[src/rtl/multi_issue_control_unit.sv]
// Multi-issue decode stage: ISSUE_WIDTH opcodes per group -> one-hot control vectors, 2-entry elastic queue.
// Optional build macro DECODE_ILLEGAL_EN: flag opcode 0 on a valid lane as illegal instead of decoding it as NOP.

module mic_lane_decode (
   input  logic        lane_valid,
   input  logic [3:0]  opcode,
   output logic        valid,
   output logic [15:0] ctrl,
   output logic        illegal,
   output logic        ubranch
);
   always_comb begin
      ctrl    = '0;
      illegal = 1'b0;
      valid   = lane_valid;
      case (opcode)
         4'h0: begin
`ifdef DECODE_ILLEGAL_EN
            illegal = lane_valid;
            valid   = 1'b0;
`else
            ctrl    = '0;
`endif
         end
         4'h1: ctrl = 16'h4001;   // add
         4'h2: ctrl = 16'h4002;   // sub
         4'h3: ctrl = 16'h4004;   // mul
         4'h4: ctrl = 16'h4008;   // ld
         4'h5: ctrl = 16'h0010;   // st
         4'h6: ctrl = 16'h0020;   // cmp
         4'h7: ctrl = 16'h4040;   // mov
         4'h8: ctrl = 16'h4080;   // or
         4'h9: ctrl = 16'h4100;   // and
         4'hA: ctrl = 16'h4200;   // not
         4'hB: ctrl = 16'h4400;   // lsl
         4'hC: ctrl = 16'h8000;   // ubranch
         4'hD: ctrl = 16'h4800;   // lsr
         4'hE: ctrl = 16'h1000;   // beq
         4'hF: ctrl = 16'h2000;   // bgt
      endcase
      if (!lane_valid) ctrl = '0;
   end

   assign ubranch = lane_valid && (opcode == 4'hC);
endmodule

module multi_issue_control_unit #(
   parameter int ISSUE_WIDTH = 2,
   parameter int CNT_W       = 32
) (
   input  logic                      clk,
   input  logic                      reset,
   input  logic                      in_valid,
   output logic                      in_ready,
   input  logic [ISSUE_WIDTH-1:0]    in_lane_valid,
   input  logic [4*ISSUE_WIDTH-1:0]  in_opcode,
   input  logic                      flush,
   output logic                      out_valid,
   input  logic                      out_ready,
   output logic [ISSUE_WIDTH-1:0]    out_lane_valid,
   output logic [16*ISSUE_WIDTH-1:0] out_ctrl,
   output logic [ISSUE_WIDTH-1:0]    out_illegal,
   output logic [CNT_W-1:0]          issued_count
);
   typedef struct packed {
      logic [ISSUE_WIDTH-1:0]       lv;
      logic [ISSUE_WIDTH-1:0][15:0] ctrl;
      logic [ISSUE_WIDTH-1:0]       ill;
   } grp_t;

   typedef enum logic [1:0] {EMPTY, ONE, FULL} state_t;

   logic [ISSUE_WIDTH-1:0]       dec_valid, dec_ill, dec_br;
   logic [ISSUE_WIDTH-1:0][15:0] dec_ctrl;
   logic [ISSUE_WIDTH-1:0]       sq_lv, sq_ill;
   logic [ISSUE_WIDTH-1:0][15:0] sq_ctrl;
   grp_t                         dec_grp, head, tail;
   state_t                       state, state_nxt;
   logic                         in_fire, out_fire;
   logic                         ld_head, ld_tail, adv;

   for (genvar i = 0; i < ISSUE_WIDTH; i++) begin : g_lane
      mic_lane_decode u_dec (
         .lane_valid (in_lane_valid[i]),
         .opcode     (in_opcode[4*i +: 4]),
         .valid      (dec_valid[i]),
         .ctrl       (dec_ctrl[i]),
         .illegal    (dec_ill[i]),
         .ubranch    (dec_br[i])
      );
   end

   // Everything younger than the oldest unconditional branch is discarded.
   always_comb begin
      logic seen;
      seen = 1'b0;
      for (int i = 0; i < ISSUE_WIDTH; i++) begin
         sq_lv[i]   = dec_valid[i] & ~seen;
         sq_ill[i]  = dec_ill[i] & ~seen;
         sq_ctrl[i] = seen ? 16'h0 : dec_ctrl[i];
         seen       = seen | dec_br[i];
      end
   end

   assign dec_grp = '{lv: sq_lv, ctrl: sq_ctrl, ill: sq_ill};

   assign out_valid = (state != EMPTY);
   assign in_fire   = in_valid & in_ready;
   assign out_fire  = out_valid & out_ready;

   always_ff @(posedge clk) begin
      if (reset) begin
         state    <= EMPTY;
         in_ready <= 1'b1;
      end else begin
         state    <= state_nxt;
         in_ready <= (state_nxt != FULL);
      end
   end

   always_comb begin
      state_nxt = state;
      if (flush) state_nxt = EMPTY;
      else begin
         case (state)
            EMPTY: if (in_fire) state_nxt = ONE;
            ONE: begin
               if (in_fire && !out_fire)      state_nxt = FULL;
               else if (out_fire && !in_fire) state_nxt = EMPTY;
            end
            FULL:    if (out_fire) state_nxt = ONE;
            default: state_nxt = EMPTY;
         endcase
      end
   end

   always_comb begin
      ld_head = 1'b0;
      ld_tail = 1'b0;
      adv     = 1'b0;
      if (!flush) begin
         case (state)
            EMPTY: ld_head = in_fire;
            ONE: begin
               ld_head = in_fire & out_fire;
               ld_tail = in_fire & ~out_fire;
            end
            FULL:    adv = out_fire;
            default: ;
         endcase
      end
   end

   always_ff @(posedge clk) begin
      if (reset) begin
         head <= '0;
         tail <= '0;
      end else begin
         if (ld_head)  head <= dec_grp;
         else if (adv) head <= tail;
         if (ld_tail)  tail <= dec_grp;
      end
   end

   function automatic logic [CNT_W-1:0] popcnt(input logic [ISSUE_WIDTH-1:0] v);
      popcnt = '0;
      for (int i = 0; i < ISSUE_WIDTH; i++) popcnt = popcnt + CNT_W'(v[i]);
   endfunction

   always_ff @(posedge clk) begin
      if (reset)                  issued_count <= '0;
      else if (out_fire && !flush) issued_count <= issued_count + popcnt(head.lv);
   end

   assign out_lane_valid = head.lv;
   assign out_ctrl       = head.ctrl;
   assign out_illegal    = head.ill;
endmodule

[config.mk]
export PLATFORM = ihp-sg13g2
export DESIGN_NAME = multi_issue_control_unit
export DESIGN_NICKNAME = d
export VERILOG_FILES = /design/src/rtl/multi_issue_control_unit.sv
export SDC_FILE = /design/constraint.sdc
export NUM_CORES = 1
export LEC_CHECK = 0
export CAP_MARGIN = 20
export CORE_MARGIN = 20
export CORE_UTILIZATION = 60
export DETAILED_ROUTE_END_ITERATION = 12
export DONT_BUFFER_PORTS = 1
export GPL_ROUTABILITY_DRIVEN = 0
export PLACE_DENSITY_LB_ADDON = 0.05
export SYNTH_ARGS = -nofsm -noshare
export SYNTH_HDL_FRONTEND = slang
export SYNTH_SLANG_ARGS = --single-unit
[constraint.sdc]
create_clock -name clk -period 1.6 [get_ports clk]
set_input_delay 0.32 -clock clk [delete_from_list [all_inputs] [get_ports clk]]
set_output_delay 0.32 -clock clk [all_outputs]
set_load 0.05 [all_outputs]
Word level (Yosys, flattened, before mapping)
Memories as Yosys holds them, arrays and structs flattened. Index checks and enable logic that the tools add are counted. W data, S select, Z words.

Add/sub/neg operators: 2. Equal/unequal tests: 4. Multiplexer cells: 17. Bitwise operators: 7. Reduce and logical (&&, ||, !) cells: 10.

Operators with widths (count): $mux W36 (2); $mux W16 (3); $add A32 B2 Y32 (1); $mux W2 (5); $pmux W2 S3 (1); $and A1 B1 Y1 (5); $mux W1 (5); $eq A4 B4 Y1 const B (1); $logic_and A1 B1 Y1 (4); $reduce_bool A2 Y1 (2); $logic_not A1 Y1 (3); $add A1 B1 Y2 (1); $eq A2 B1 Y1 const B (1); $eq A2 B2 Y1 const B (1); $logic_not A2 Y1 (1); $ne A2 B2 Y1 const B (1); $not A1 Y1 (2); $pmux W1 S2 (1).

Register bits: 104. ROM bits: 512. Output and inout bits: 70. Logic and storage cells: 52. Memories: 2.

Memories: (no name shown) (words 16, width 16, read ports 1, clocked after memory_dff 0, wr ports 0, line 16) `case (opcode)`; (no name shown) (words 16, width 16, read ports 1, clocked after memory_dff 0, wr ports 0, line 16).

Depth between registers and ports, before layout
Gate-level depths: netlist of the first run.

Depth after elaboration: 8. Depth in mapped cells: 8. Gate-level depth less buffers: 5.

By module
From an unflattened synthesis of the first run, not the netlist that was laid out.

Cell total of the unflattened synthesis: 604. Area, all modules: 10267.0 um^2.

Modules (own cells, without submodules): multi_issue_control_unit (times used 1, cells an instance 537, area an instance 9670.1 um^2, seq. area each 5241.8 um^2); mic_lane_decode at g_lane[1].u_dec (times used 1, cells an instance 34, area an instance 299.4 um^2, seq. area each 0.0 um^2); mic_lane_decode at g_lane[0].u_dec (times used 1, cells an instance 33, area an instance 297.6 um^2, seq. area each 0.0 um^2).

Least setup slack after synthesis of the first run
Ideal clock, no wire load.

Kind: reg2reg. Start: register issued_count[2]. End: register issued_count[18]. Library setup time: 0.125 ns. Arrival time: 1.297 ns. Path slack: 0.178 ns. Stages on the path, launching flop included: 9. Buffers on the path: 3. Period minus slack after synthesis: 1.422 ns. Path through: dfrbpq_1 and4_1 buf_4 and4_1 buf_8 nand4_1 buf_4 or3_1 a21oi_2.

Word-level cells in the longest chain between the ends: 1.

RTL lines: start, declared (line 63) `output logic [CNT_W-1:0] issued_count`; start signal, assigned (line 172) `else if (out_fire && !flush) issued_count <= issued_count + popcnt(head.lv);`; $add A32 B2 Y32 (line 172).

Every way passes these cells. A chain may end at the register's enable or synchronous reset.

Final worst setup path of the first run
Start: register issued_count[4]. End: register issued_count[23].

The elaborated chain is that of the path after synthesis.

==> results of run 1 <==
-- cells in the final DEF (no fill, tap or decap), drive strengths merged --
| cell | n |
|---|---|
| a221oi | 20 |
| xor2 | 22 |
| or2 | 1 |
| nand3b | 1 |
| o21ai | 29 |
| nand3 | 26 |
| nand2b | 4 |
| tiehi | 103 |
| nor2 | 87 |
| dfrbpq | 103 |
| and2 | 10 |
| or3 | 9 |
| and4 | 2 |
| nor3 | 16 |
| nand2 | 30 |
| a21oi | 29 |
| nor4 | 11 |
| buf | 90 |
| and3 | 16 |
| nand4 | 18 |
| a22oi | 31 |
| xnor2 | 4 |
| mux2 | 1 |
| nor2b | 10 |
| tielo | 2 |
| inv | 34 |
-- registers in the layout, summed over array words and instances, names as in the netlist --
name            cells
issued_count       32
out_ctrl           32
state               2
in_ready            1
tail               34
out_lane_valid      2
-- synthesized netlist by cell type (7+ instances only) --
cell	number
sg13g2_a221oi_1	20
sg13g2_nor2_1	86
sg13g2_nand4_1	18
sg13g2_a21oi_1	26
sg13g2_and3_1	16
sg13g2_nand3_1	26
sg13g2_nor2b_1	9
sg13g2_buf_4	8
sg13g2_o21ai_1	29
sg13g2_buf_2	12
sg13g2_buf_1	23
sg13g2_inv_1	25
sg13g2_xor2_1	22
sg13g2_buf_8	7
sg13g2_dfrbpq_1	103
sg13g2_nand2_1	27
sg13g2_nor3_1	15
sg13g2_or3_1	9
sg13g2_and2_1	10
sg13g2_a22oi_1	31
sg13g2_nor4_1	7
-- area by class of cell --
type / instances / area share
clock inverter: 9 / 0.00457
tie: 105 / 0.0711
sequential: 103 / 0.471
multi-input combinational: 377 / 0.351
inverter: 25 / 0.0127
clock buffer: 17 / 0.0366
timing repair buffer: 73 / 0.0528
-- cells by family (layout without fill, tap and decap cells) --
family                    count (synthesis)  in the layout
AOI/OAI and AO/OA                       109            109
and+or+nand+nor                         241            241
other                                     2            105
muxes                                     1              1
buffers and inverters                    75            124
DFF                                     103            103
xor gates and xnor gates                 26             26
-- metrics by stage --
step	hold slack, ps	total power [µW]	instances	util	instance area, µm²
2_1_floorplan	268	3700	660	-	10300
3_3_place_gp	280	3680	683	0.676	10300
3_5_place_dp	286	3680	683	0.676	10300
4_1_cts	28.8	5070	709	0.705	10700
5_1_grt	10.6	5180	709	0.705	10700
6_report	41.5	5050	709	0.705	10700
-- power by group --
group          internal (µW)  switching (µW)
clock network            771             627
logic                   34.3             107
registers               3490            18.6
total                   4300             753
-- worst max-delay path, cell delays in order, from the launching register on --
cell and delay, ps:
sg13g2_dfrbpq_1 190, sg13g2_and4_1 240, sg13g2_and4_1 310, sg13g2_buf_1 210
sg13g2_nand4_1 180, sg13g2_xor2_1 140, sg13g2_nor2_1 60
-- layer usage --
metal,global-route usage,routed length [µm],part of all wire,vias to the layer above
Metal3,0.137,7830,0.44,112
Metal4,0.000487,640,0.036,0
Metal1,-,-,-,2226
Metal5,0,0,0,-
Metal2,0.223,9420,0.53,1905
-- path summary, 6_finish.rpt --
path / endpoint / cells past startpoint
max reg2reg: issued_count[23]$_SDFFE_PP0P_ / 6
max: issued_count[23]$_SDFFE_PP0P_ / 6
min: state[0]$_SDFF_PP0_ / 1
min reg2reg: tail[7]$_SDFFE_PP0P_ / 2
==> results.cfg, run 1 <==
[run_status]
status = complete, but fails checks
failed_checks = fanout limit

[global_route]
grt_first_pass_wirelength_um = 28500
maximum_number_of_pins_on_one_net_before_global_route_repair = 93
groute.usage.overall = 0.0877
grt_overflow = 0
via_count_of_the_first_global_routing_pass = 4344
grt_antenna_before_repair = 0

[yosys]
synthCells = 557
synth_largest_type_area_fraction = 0.530
synth_mux_area_frac = 0.00191
synth_simple_gate_area_frac = 0.231
synth_compound_gate_area_share = 0.123
synth_seq_area_share = 0.530
yosys_register_bits = 103
ys_warn_count = 1
combinational_family_with_the_most_area_after_synthesis = simple AND/OR/NAND/NOR gates
synthesis.area_um2 = 9520
synth.avg_cell_area_um2 = 17.1
number_of_different_library_cells_in_the_post_synthesis_netlist = 35
yosysTopAreaCell = sg13g2_dfrbpq_1
dominantRegCellSynth = sg13g2_dfrbpq_1
post_synth_xor_area_fraction = 0.0396
post_synth_main_area_contributors = sg13g2_dfrbpq_1 53%, sg13g2_nor2_1 6.6%, sg13g2_a22oi_1 3.5%

[placed_design]
io_buffers = 0
pre_cts_ws_ps = 157
place.detailed.hpwl_um = 13700

[floorplan]
floorplan.rows = 32
tapCellCount = 0
floorplan.initialDensity = 0.626
floorplan.io_pins = 85
chipHeight_um = 166
core_area_um2 = 15200
fp.dieW_um = 166
design.die.area_um2 = 27500

[routing]
finalWirelength_um = 17900
via_per_inst = 5.98
number_of_nets_still_failing_antenna_checks_after_routing = 0
firstDrtPassIters = 4
drcViolationCount = 0
wire_per_inst_um = 25.2
drt-initial-drc-count = 302
vias = 4243

[sta]
pnr_worst_setup_slack_ps = 157
report.final.slew_viol_count = 0
worst_slew_pin_slew_ps = 398
number_of_max_fanout_violations_in_the_final_report = 1
slew_limit_headroom = 0.841
tns_ps = 0
max_clock_freq_ghz = 0.693
rsz0062_at_grt = false
finalCriticalPeriod_ps = 1440
finalHoldViolations = 0
finalSetupViolations = 0
fin_crit_sh = 0.902
timing.clock.skew_ps = 3.02

[clocking]
clock-root-buffer = sg13g2_buf_4
h-tree-depth = 4
insertion_delay_ps = 330
path_clk_slew_ps = 40
cts.repair_timing.setup_buffer_count = 0
postCtsResizedCells = 0
tritoncts = built
cts-buffers-inserted = 17
cts_num_sinks = 103
cts.hold.buffers_added = 0
clk_path_buf_depth = 2

[final_layout]
finish.net_count = 717
final.fill_count = 735
ratio_of_cells_with_drive_above_1_in_the_final_layout = 0.0508
synthToLayoutAreaGrowth_pct = 12.6
layout.area.seq_um2 = 5050
diodes = 0
multi_input_area_um2 = 3770

[setup_path]
cp_data_required_time_ps = 1810
reg2reg_setup_slack_ps = 160
worst-path-max-fanout = 7
timing.setup.critical_path_class = flop to flop
worstSetupEndpointType = flop
timing.critical_path.from = issued_count[4]$_SDFFE_PP0P_
launching_element_type_of_the_critical_path = flop
timing.rr.start = issued_count[4]$_SDFFE_PP0P_
worst-endpoint-arrival_ps = 1660

[hold_path]
holdCritStartpoint = flush
hp-class = primary input to flop

[flow_run]
drv_cap = 0

[power_and_ir_drop]
power-per-cell-area_nw_per_um2 = 471
ir_worst_vdd_uv = 6710
leakage_uw = 0.325
Note: power is estimated with default switching activity, not from simulation.
==> run 2: changes to the inputs <==
- ABC_AREA: unset -> 1
- CORE_ASPECT_RATIO: unset -> 1.4
==> run 2 against run 1 <==
Against the previous run:
- wire length down 0.60%
- die area down 3.4%
- global-route usage is 0.61 points higher
- the run ends with fanout limit, setup timing unresolved
- cell count grew 10%
- maximum frequency fell by 10%
- utilization up 7.2 points
==> results.cfg, run 2 <==
[clocking]
clock-root-buffer = sg13g2_buf_8
path_clk_slew_ps = 30
clk_path_buf_depth = 2
cts-buffers-inserted = 17
tritoncts = built
cts_num_sinks = 103
h-tree-depth = 4
cts.hold.buffers_added = 0
insertion_delay_ps = 300

[placed_design]
io_buffers = 0
placedInstanceArea_um2 = 10300
place.detailed.hpwl_um = 14100

[setup_path]
worst-endpoint-arrival_ps = 1780
timing.critical_path.from = issued_count[2]$_SDFFE_PP0P_
timing.rr.start = issued_count[2]$_SDFFE_PP0P_
worstSetupEndpointType = flop
reg2reg_setup_slack_ps = -10
worst-path-max-fanout = 4
cp_data_required_time_ps = 1770
timing.setup.critical_path_class = flop to flop
launching_element_type_of_the_critical_path = flop

[sta]
worst_slew_pin_slew_ps = 376
timing.clock.skew_ps = 12.4
finalSetupViolations = 4
report.final.slew_viol_count = 0
number_of_max_fanout_violations_in_the_final_report = 1
pnr_worst_setup_slack_ps = -10.0
tns_ps = -25.9
fin_crit_sh = 1.01
finalHoldViolations = 0
max_clock_freq_ghz = 0.621
rsz0062_at_grt = true
slew_limit_headroom = 0.850
finalCriticalPeriod_ps = 1610

[hold_path]
holdCritStartpoint = reset
hp-class = primary input to flop

[global_route]
grt_antenna_before_repair = 0
use_metal2 = 0.253
grt_first_pass_wirelength_um = 28200
maximum_number_of_pins_on_one_net_before_global_route_repair = 60
groute.usage.overall = 0.0938
via_count_of_the_first_global_routing_pass = 4336
grt_overflow = 0
globalRoutemetal4Util = 0.00138
groute.layer.metal3.usage = 0.133
grt_most_used_layer = Metal2

[floorplan]
fp.dieW_um = 144
core_area_um2 = 14400
chipHeight_um = 185
tapCellCount = 0
floorplan.rows = 37
design.die.area_um2 = 26600
floorplan.initialDensity = 0.625
floorplan.io_pins = 85

[yosys]
synthCells = 582
synth_simple_gate_area_frac = 0.206
yosysMostFrequentCell = sg13g2_dfrbpq_1
synthesis.area_um2 = 9030
synthTopCellsByCount = 103 x sg13g2_dfrbpq_1, 75 x sg13g2_nor2_1, 74 x sg13g2_inv_1, 65 x sg13g2_a21oi_1, 58 x sg13g2_nand2_1
combinational_family_with_the_most_area_after_synthesis = simple AND/OR/NAND/NOR gates
yosysTopAreaCell = sg13g2_dfrbpq_1
ys_warn_count = 1
synth_mux_area_frac = 0
post_synth_xor_area_fraction = 0.00322
synth_seq_area_share = 0.559
dominantRegCellSynth = sg13g2_dfrbpq_1
synth_compound_gate_area_share = 0.155
number_of_different_library_cells_in_the_post_synthesis_netlist = 29
synth.avg_cell_area_um2 = 15.5
yosys_register_bits = 103
post_synth_main_area_contributors = sg13g2_dfrbpq_1 56%, sg13g2_a21oi_1 6.5%, sg13g2_nor2_1 6.0%
synth_largest_type_area_fraction = 0.559

[power_and_ir_drop]
share_seq_of_total_power = 0.588
switching_power_uw = 901
combPwrFrac = 0.028
power_report.internal_total_uw = 5110
swShare = 0.150
finalPower_uw = 6010
clock_power_share = 0.384
leakage_uw = 0.263
ir_worst_vdd_uv = 8000
power-per-cell-area_nw_per_um2 = 536

[final_layout]
final.fill_count = 612
ratio_of_cells_with_drive_above_1_in_the_final_layout = 0.0769
post-route-cell-area_um2 = 11200
most-common-layout-cells = 103 x sg13g2_tiehi, 90 x sg13g2_dfrbpq_1, 88 x sg13g2_buf_1, 82 x sg13g2_inv_1, 72 x sg13g2_nor2_1
largest_register_ffs = 34
diodes = 0
largest-register = tail
synthToLayoutAreaGrowth_pct = 24.1
final_common_cell = sg13g2_tiehi
finish.net_count = 782

[routing]
firstDrtPassIters = 4
vias = 4423
number_of_nets_still_failing_antenna_checks_after_routing = 0
finalWirelength_um = 17800
wire_per_inst_um = 22.8
drt-initial-drc-count = 311
drcViolationCount = 0
via_per_inst = 5.67

[run_status]
failed_checks = fanout limit, setup timing
status = complete, but fails checks

[flow_run]
drv_cap = 0
[run 2: cell count changes in the layout (fill, tap and decap cells not counted), sizes merged, moves of 11 or more]
cell   before  now
nor3       16   41
inv        34   86
nor2       87   76
buf        90  120
nand4      18    5
xor2       22    1
nand2      30   59
a21oi      29   66
[run 2: cell families (layout without fill, tap and decap cells)]
| group | count (synthesis) | in the layout |
|---|---|---|
| other | 2 | 105 |
| buffers and inverters | 111 | 206 |
| and+or+nand+nor | 223 | 223 |
| DFF | 103 | 103 |
| xor gates and xnor gates | 2 | 2 |
| AOI/OAI and AO/OA | 141 | 141 |
[run 2: what timing repair did]
item / 4_1_cts / 5_1_grt
endpoints found under the setup margin: 0 / 11
gates resized for setup: 0 / 5
setup buffers: 0 / 7
[run 2: power by group through the flow]
stage | combinational (µW) | clock, µW | sequential (µW)
2_1_floorplan | 129 | 0 | 3570
3_3_place_gp | 154 | 0 | 3570
3_5_place_dp | 159 | 0 | 3570
4_1_cts | 160 | 2340 | 3530
5_1_grt | 189 | 2440 | 3530
6_report | 167 | 2310 | 3530
[run 2: cell type report]
class | instances | area, µm² | share of cell area
Sequential cell | 103 | 5070 | 0.452
Multi-Input combinational cell | 366 | 3310 | 0.295
Clock buffer | 23 | 793 | 0.0708
Timing Repair Buffer | 97 | 787 | 0.0703
Tie cell | 105 | 762 | 0.0680
Inverter | 77 | 437 | 0.0390
Clock inverter | 9 | 49.0 | 0.00437
[run 2: path summary, 6_finish.rpt]
path | depth (start not counted) | to
setup reg to reg | 11 | issued_count[28]$_SDFFE_PP0P_
setup / recovery | 11 | issued_count[28]$_SDFFE_PP0P_
hold reg to reg | 2 | tail[14]$_SDFFE_PP0P_
hold / removal | 1 | out_ctrl[7]$_SDFFE_PP0P_
[run 2: per-layer routing]
metal	vias up	routed length, µm
Metal1	2319	-
Metal2	1988	10000
Metal4	4	606
Metal3	112	7140
Metal5	-	15
[run 2: metrics by stage]
stage               instances  hold slack [ps]  worst slack (ps)   util
detailed placement        741              292             -63.7  0.713
global route              780             69.4              -177  0.776
global placement          741              277             -32.7  0.713
floorplan                 685              267              -124      -
finish                    780             83.0             -10.0  0.776
CTS                       773             94.9              13.4  0.771
[run 2: critical path, cell delays in order (launching register included)]
cell and delay (ps):
sg13g2_dfrbpq_2 180, sg13g2_nand2_1 60, sg13g2_nor3_2 120, sg13g2_nand4_1 160, sg13g2_nor3_2 120, sg13g2_nand4_1 180, sg13g2_nor3_2 120, sg13g2_nand4_1 110
sg13g2_buf_4 110, sg13g2_nor3_2 160, sg13g2_a21oi_1 100, sg13g2_nor2_1 60
==> run 3: changes to the inputs <==
- CORE_UTILIZATION: 60 -> 56
- clock period: 1.6 -> 1.4 ns (I/O delays scaled with it)
==> run 3 against run 2 <==
Against the previous run:
- the flow still finishes with violations (fanout limit, setup timing)
- final area up 5.1%
- sequential power grew 14%
- worst hold slack worse by 45 ps
- count of clock-buffer cells in the layout did not move
- critical endpoint is now issued_count[26]$_SDFFE_PP0P_
- largest power group unchanged
==> results.cfg, run 3 (synthesis gave the netlist of run 2 again) <==
[final_layout]
diodes = 0
ratio_of_cells_with_drive_above_1_in_the_final_layout = 0.132
synthToLayoutAreaGrowth_pct = 30.5
largest_register_ffs = 34
layoutNonFillerInstCount = 827
finished_core_util = 0.746
most-common-layout-cells = 122 x sg13g2_buf_1, 103 x sg13g2_tiehi, 90 x sg13g2_dfrbpq_1, 77 x sg13g2_inv_1, 64 x sg13g2_a21oi_1
final.fill_count = 729
layout.area.seq_um2 = 5070
finish.net_count = 829
multi_input_area_um2 = 3450
final_common_cell = sg13g2_buf_1
largest-register = tail

[power_and_ir_drop]
leakage_uw = 0.311
finalPower_uw = 6900
ir_worst_vdd_uv = 7070
power-per-cell-area_nw_per_um2 = 586

[sta]
slew_limit_headroom = 0.848
worst_slew_pin_slew_ps = 381
timing.hold.ws_ps = 38.4
pnr_worst_setup_slack_ps = -212
number_of_max_fanout_violations_in_the_final_report = 1
finalCriticalPeriod_ps = 1610
timing.clock.skew_ps = 17.4
rsz0062_at_grt = true
finalHoldViolations = 0
finalSetupViolations = 10
fin_crit_sh = 1.15
report.final.slew_viol_count = 0
max_clock_freq_ghz = 0.620

[floorplan]
design.die.area_um2 = 28000
floorplan.initialDensity = 0.572
tapCellCount = 0
chipHeight_um = 190
core_area_um2 = 15800
floorplan.io_pins = 85
fp.dieW_um = 147
floorplan.rows = 39

[clocking]
tritoncts = built
h-tree-depth = 4
insertion_delay_ps = 310
clock-root-buffer = sg13g2_buf_8
path_clk_slew_ps = 30
clk_path_buf_depth = 2
cts-buffers-inserted = 17
cts_num_sinks = 103
cts.hold.buffers_added = 0

[setup_path]
timing.setup.critical_path_class = flop to flop
worstSetupEndpointType = flop
worst-endpoint-arrival_ps = 1780
cp_data_required_time_ps = 1570
launching_element_type_of_the_critical_path = flop
worst-path-max-fanout = 5

[placed_design]
io_buffers = 0
place_inst = 776
place.detailed.hpwl_um = 14000
pre_cts_ws_ps = -316

[routing]
via_per_inst = 5.61
firstDrtPassIters = 5
finalWirelength_um = 18400
vias = 4641
wire_per_inst_um = 22.2
drt-initial-drc-count = 257
number_of_nets_still_failing_antenna_checks_after_routing = 0
drcViolationCount = 0

[flow_run]
drv_cap = 0

[global_route]
grt_antenna_before_repair = 0
grt_first_pass_wirelength_um = 28600
maximum_number_of_pins_on_one_net_before_global_route_repair = 60
groute.usage.overall = 0.0903
grt_overflow = 0
via_count_of_the_first_global_routing_pass = 4495

[hold_path]
hp-class = primary input to flop

[run_status]
status = complete, but fails checks
failed_checks = fanout limit, setup timing
==> run 3: final timing paths <==
path              depth (start not counted)                          from  slack, ps                       endpoint
setup reg to reg                         12  issued_count[2]$_SDFFE_PP0P_       -210  issued_count[26]$_SDFFE_PP0P_
hold / removal                            1                         reset         40      out_ctrl[10]$_SDFFE_PP0P_
hold reg to reg                           2          tail[9]$_SDFFE_PP0P_        290           tail[9]$_SDFFE_PP0P_
setup / recovery                         12  issued_count[2]$_SDFFE_PP0P_       -210  issued_count[26]$_SDFFE_PP0P_
==> run 3: where the power goes <==
part | switching [µW] | total (µW) | internal (µW)
Sequential | 24.8 | 4040 | 4010
Clock | 866 | 2640 | 1780
Combinational | 149 | 211 | 62.5
==> run 3: timing repair <==
action                                 in CTS  in global routing
gates resized for setup                    21                 39
setup buffers                              46                 16
endpoints found under the hold margin       0                  0
pin swaps                                   8                  9
setup endpoints to repair                  30                 54
==> run 3: area by class of cell <==
class,instances,share of cell area
flip-flops and latches,103,0.431
multi-input cells,366,0.293
repair buffers,144,0.103
clock buffers,23,0.0673
tie cells,105,0.0647
inverters,77,0.0373
clock inverters,9,0.00416
==> run 3: worst max-delay path, stage by stage (launching register included) <==
cell	delay [ps]
sg13g2_dfrbpq_2	190
sg13g2_nand2_2	60
sg13g2_nor3_2	120
sg13g2_nand4_1	150
sg13g2_nor3_2	100
sg13g2_nand4_1	170
sg13g2_nor3_2	120
sg13g2_nand4_1	120
sg13g2_buf_2	120
sg13g2_nor2_2	100
sg13g2_buf_2	110
sg13g2_nor2_2	30
sg13g2_nor3_2	90
==> run 3: through the flow <==
step | cell area (µm²) | TNS, ps
after floorplan | 9820 | -1530
after global placement | 10600 | -2090
after detailed placement | 10600 | -3470
after CTS | 11500 | -862
after global routing | 11800 | -3610
final | 11800 | -1350
==> run 3: layer usage <==
metal	vias up	track usage	wire length, µm
Metal4	0	0.00148	1040
Metal2	2058	0.245	9900
Metal1	2406	-	-
Metal5	-	0	0
Metal3	177	0.129	7450
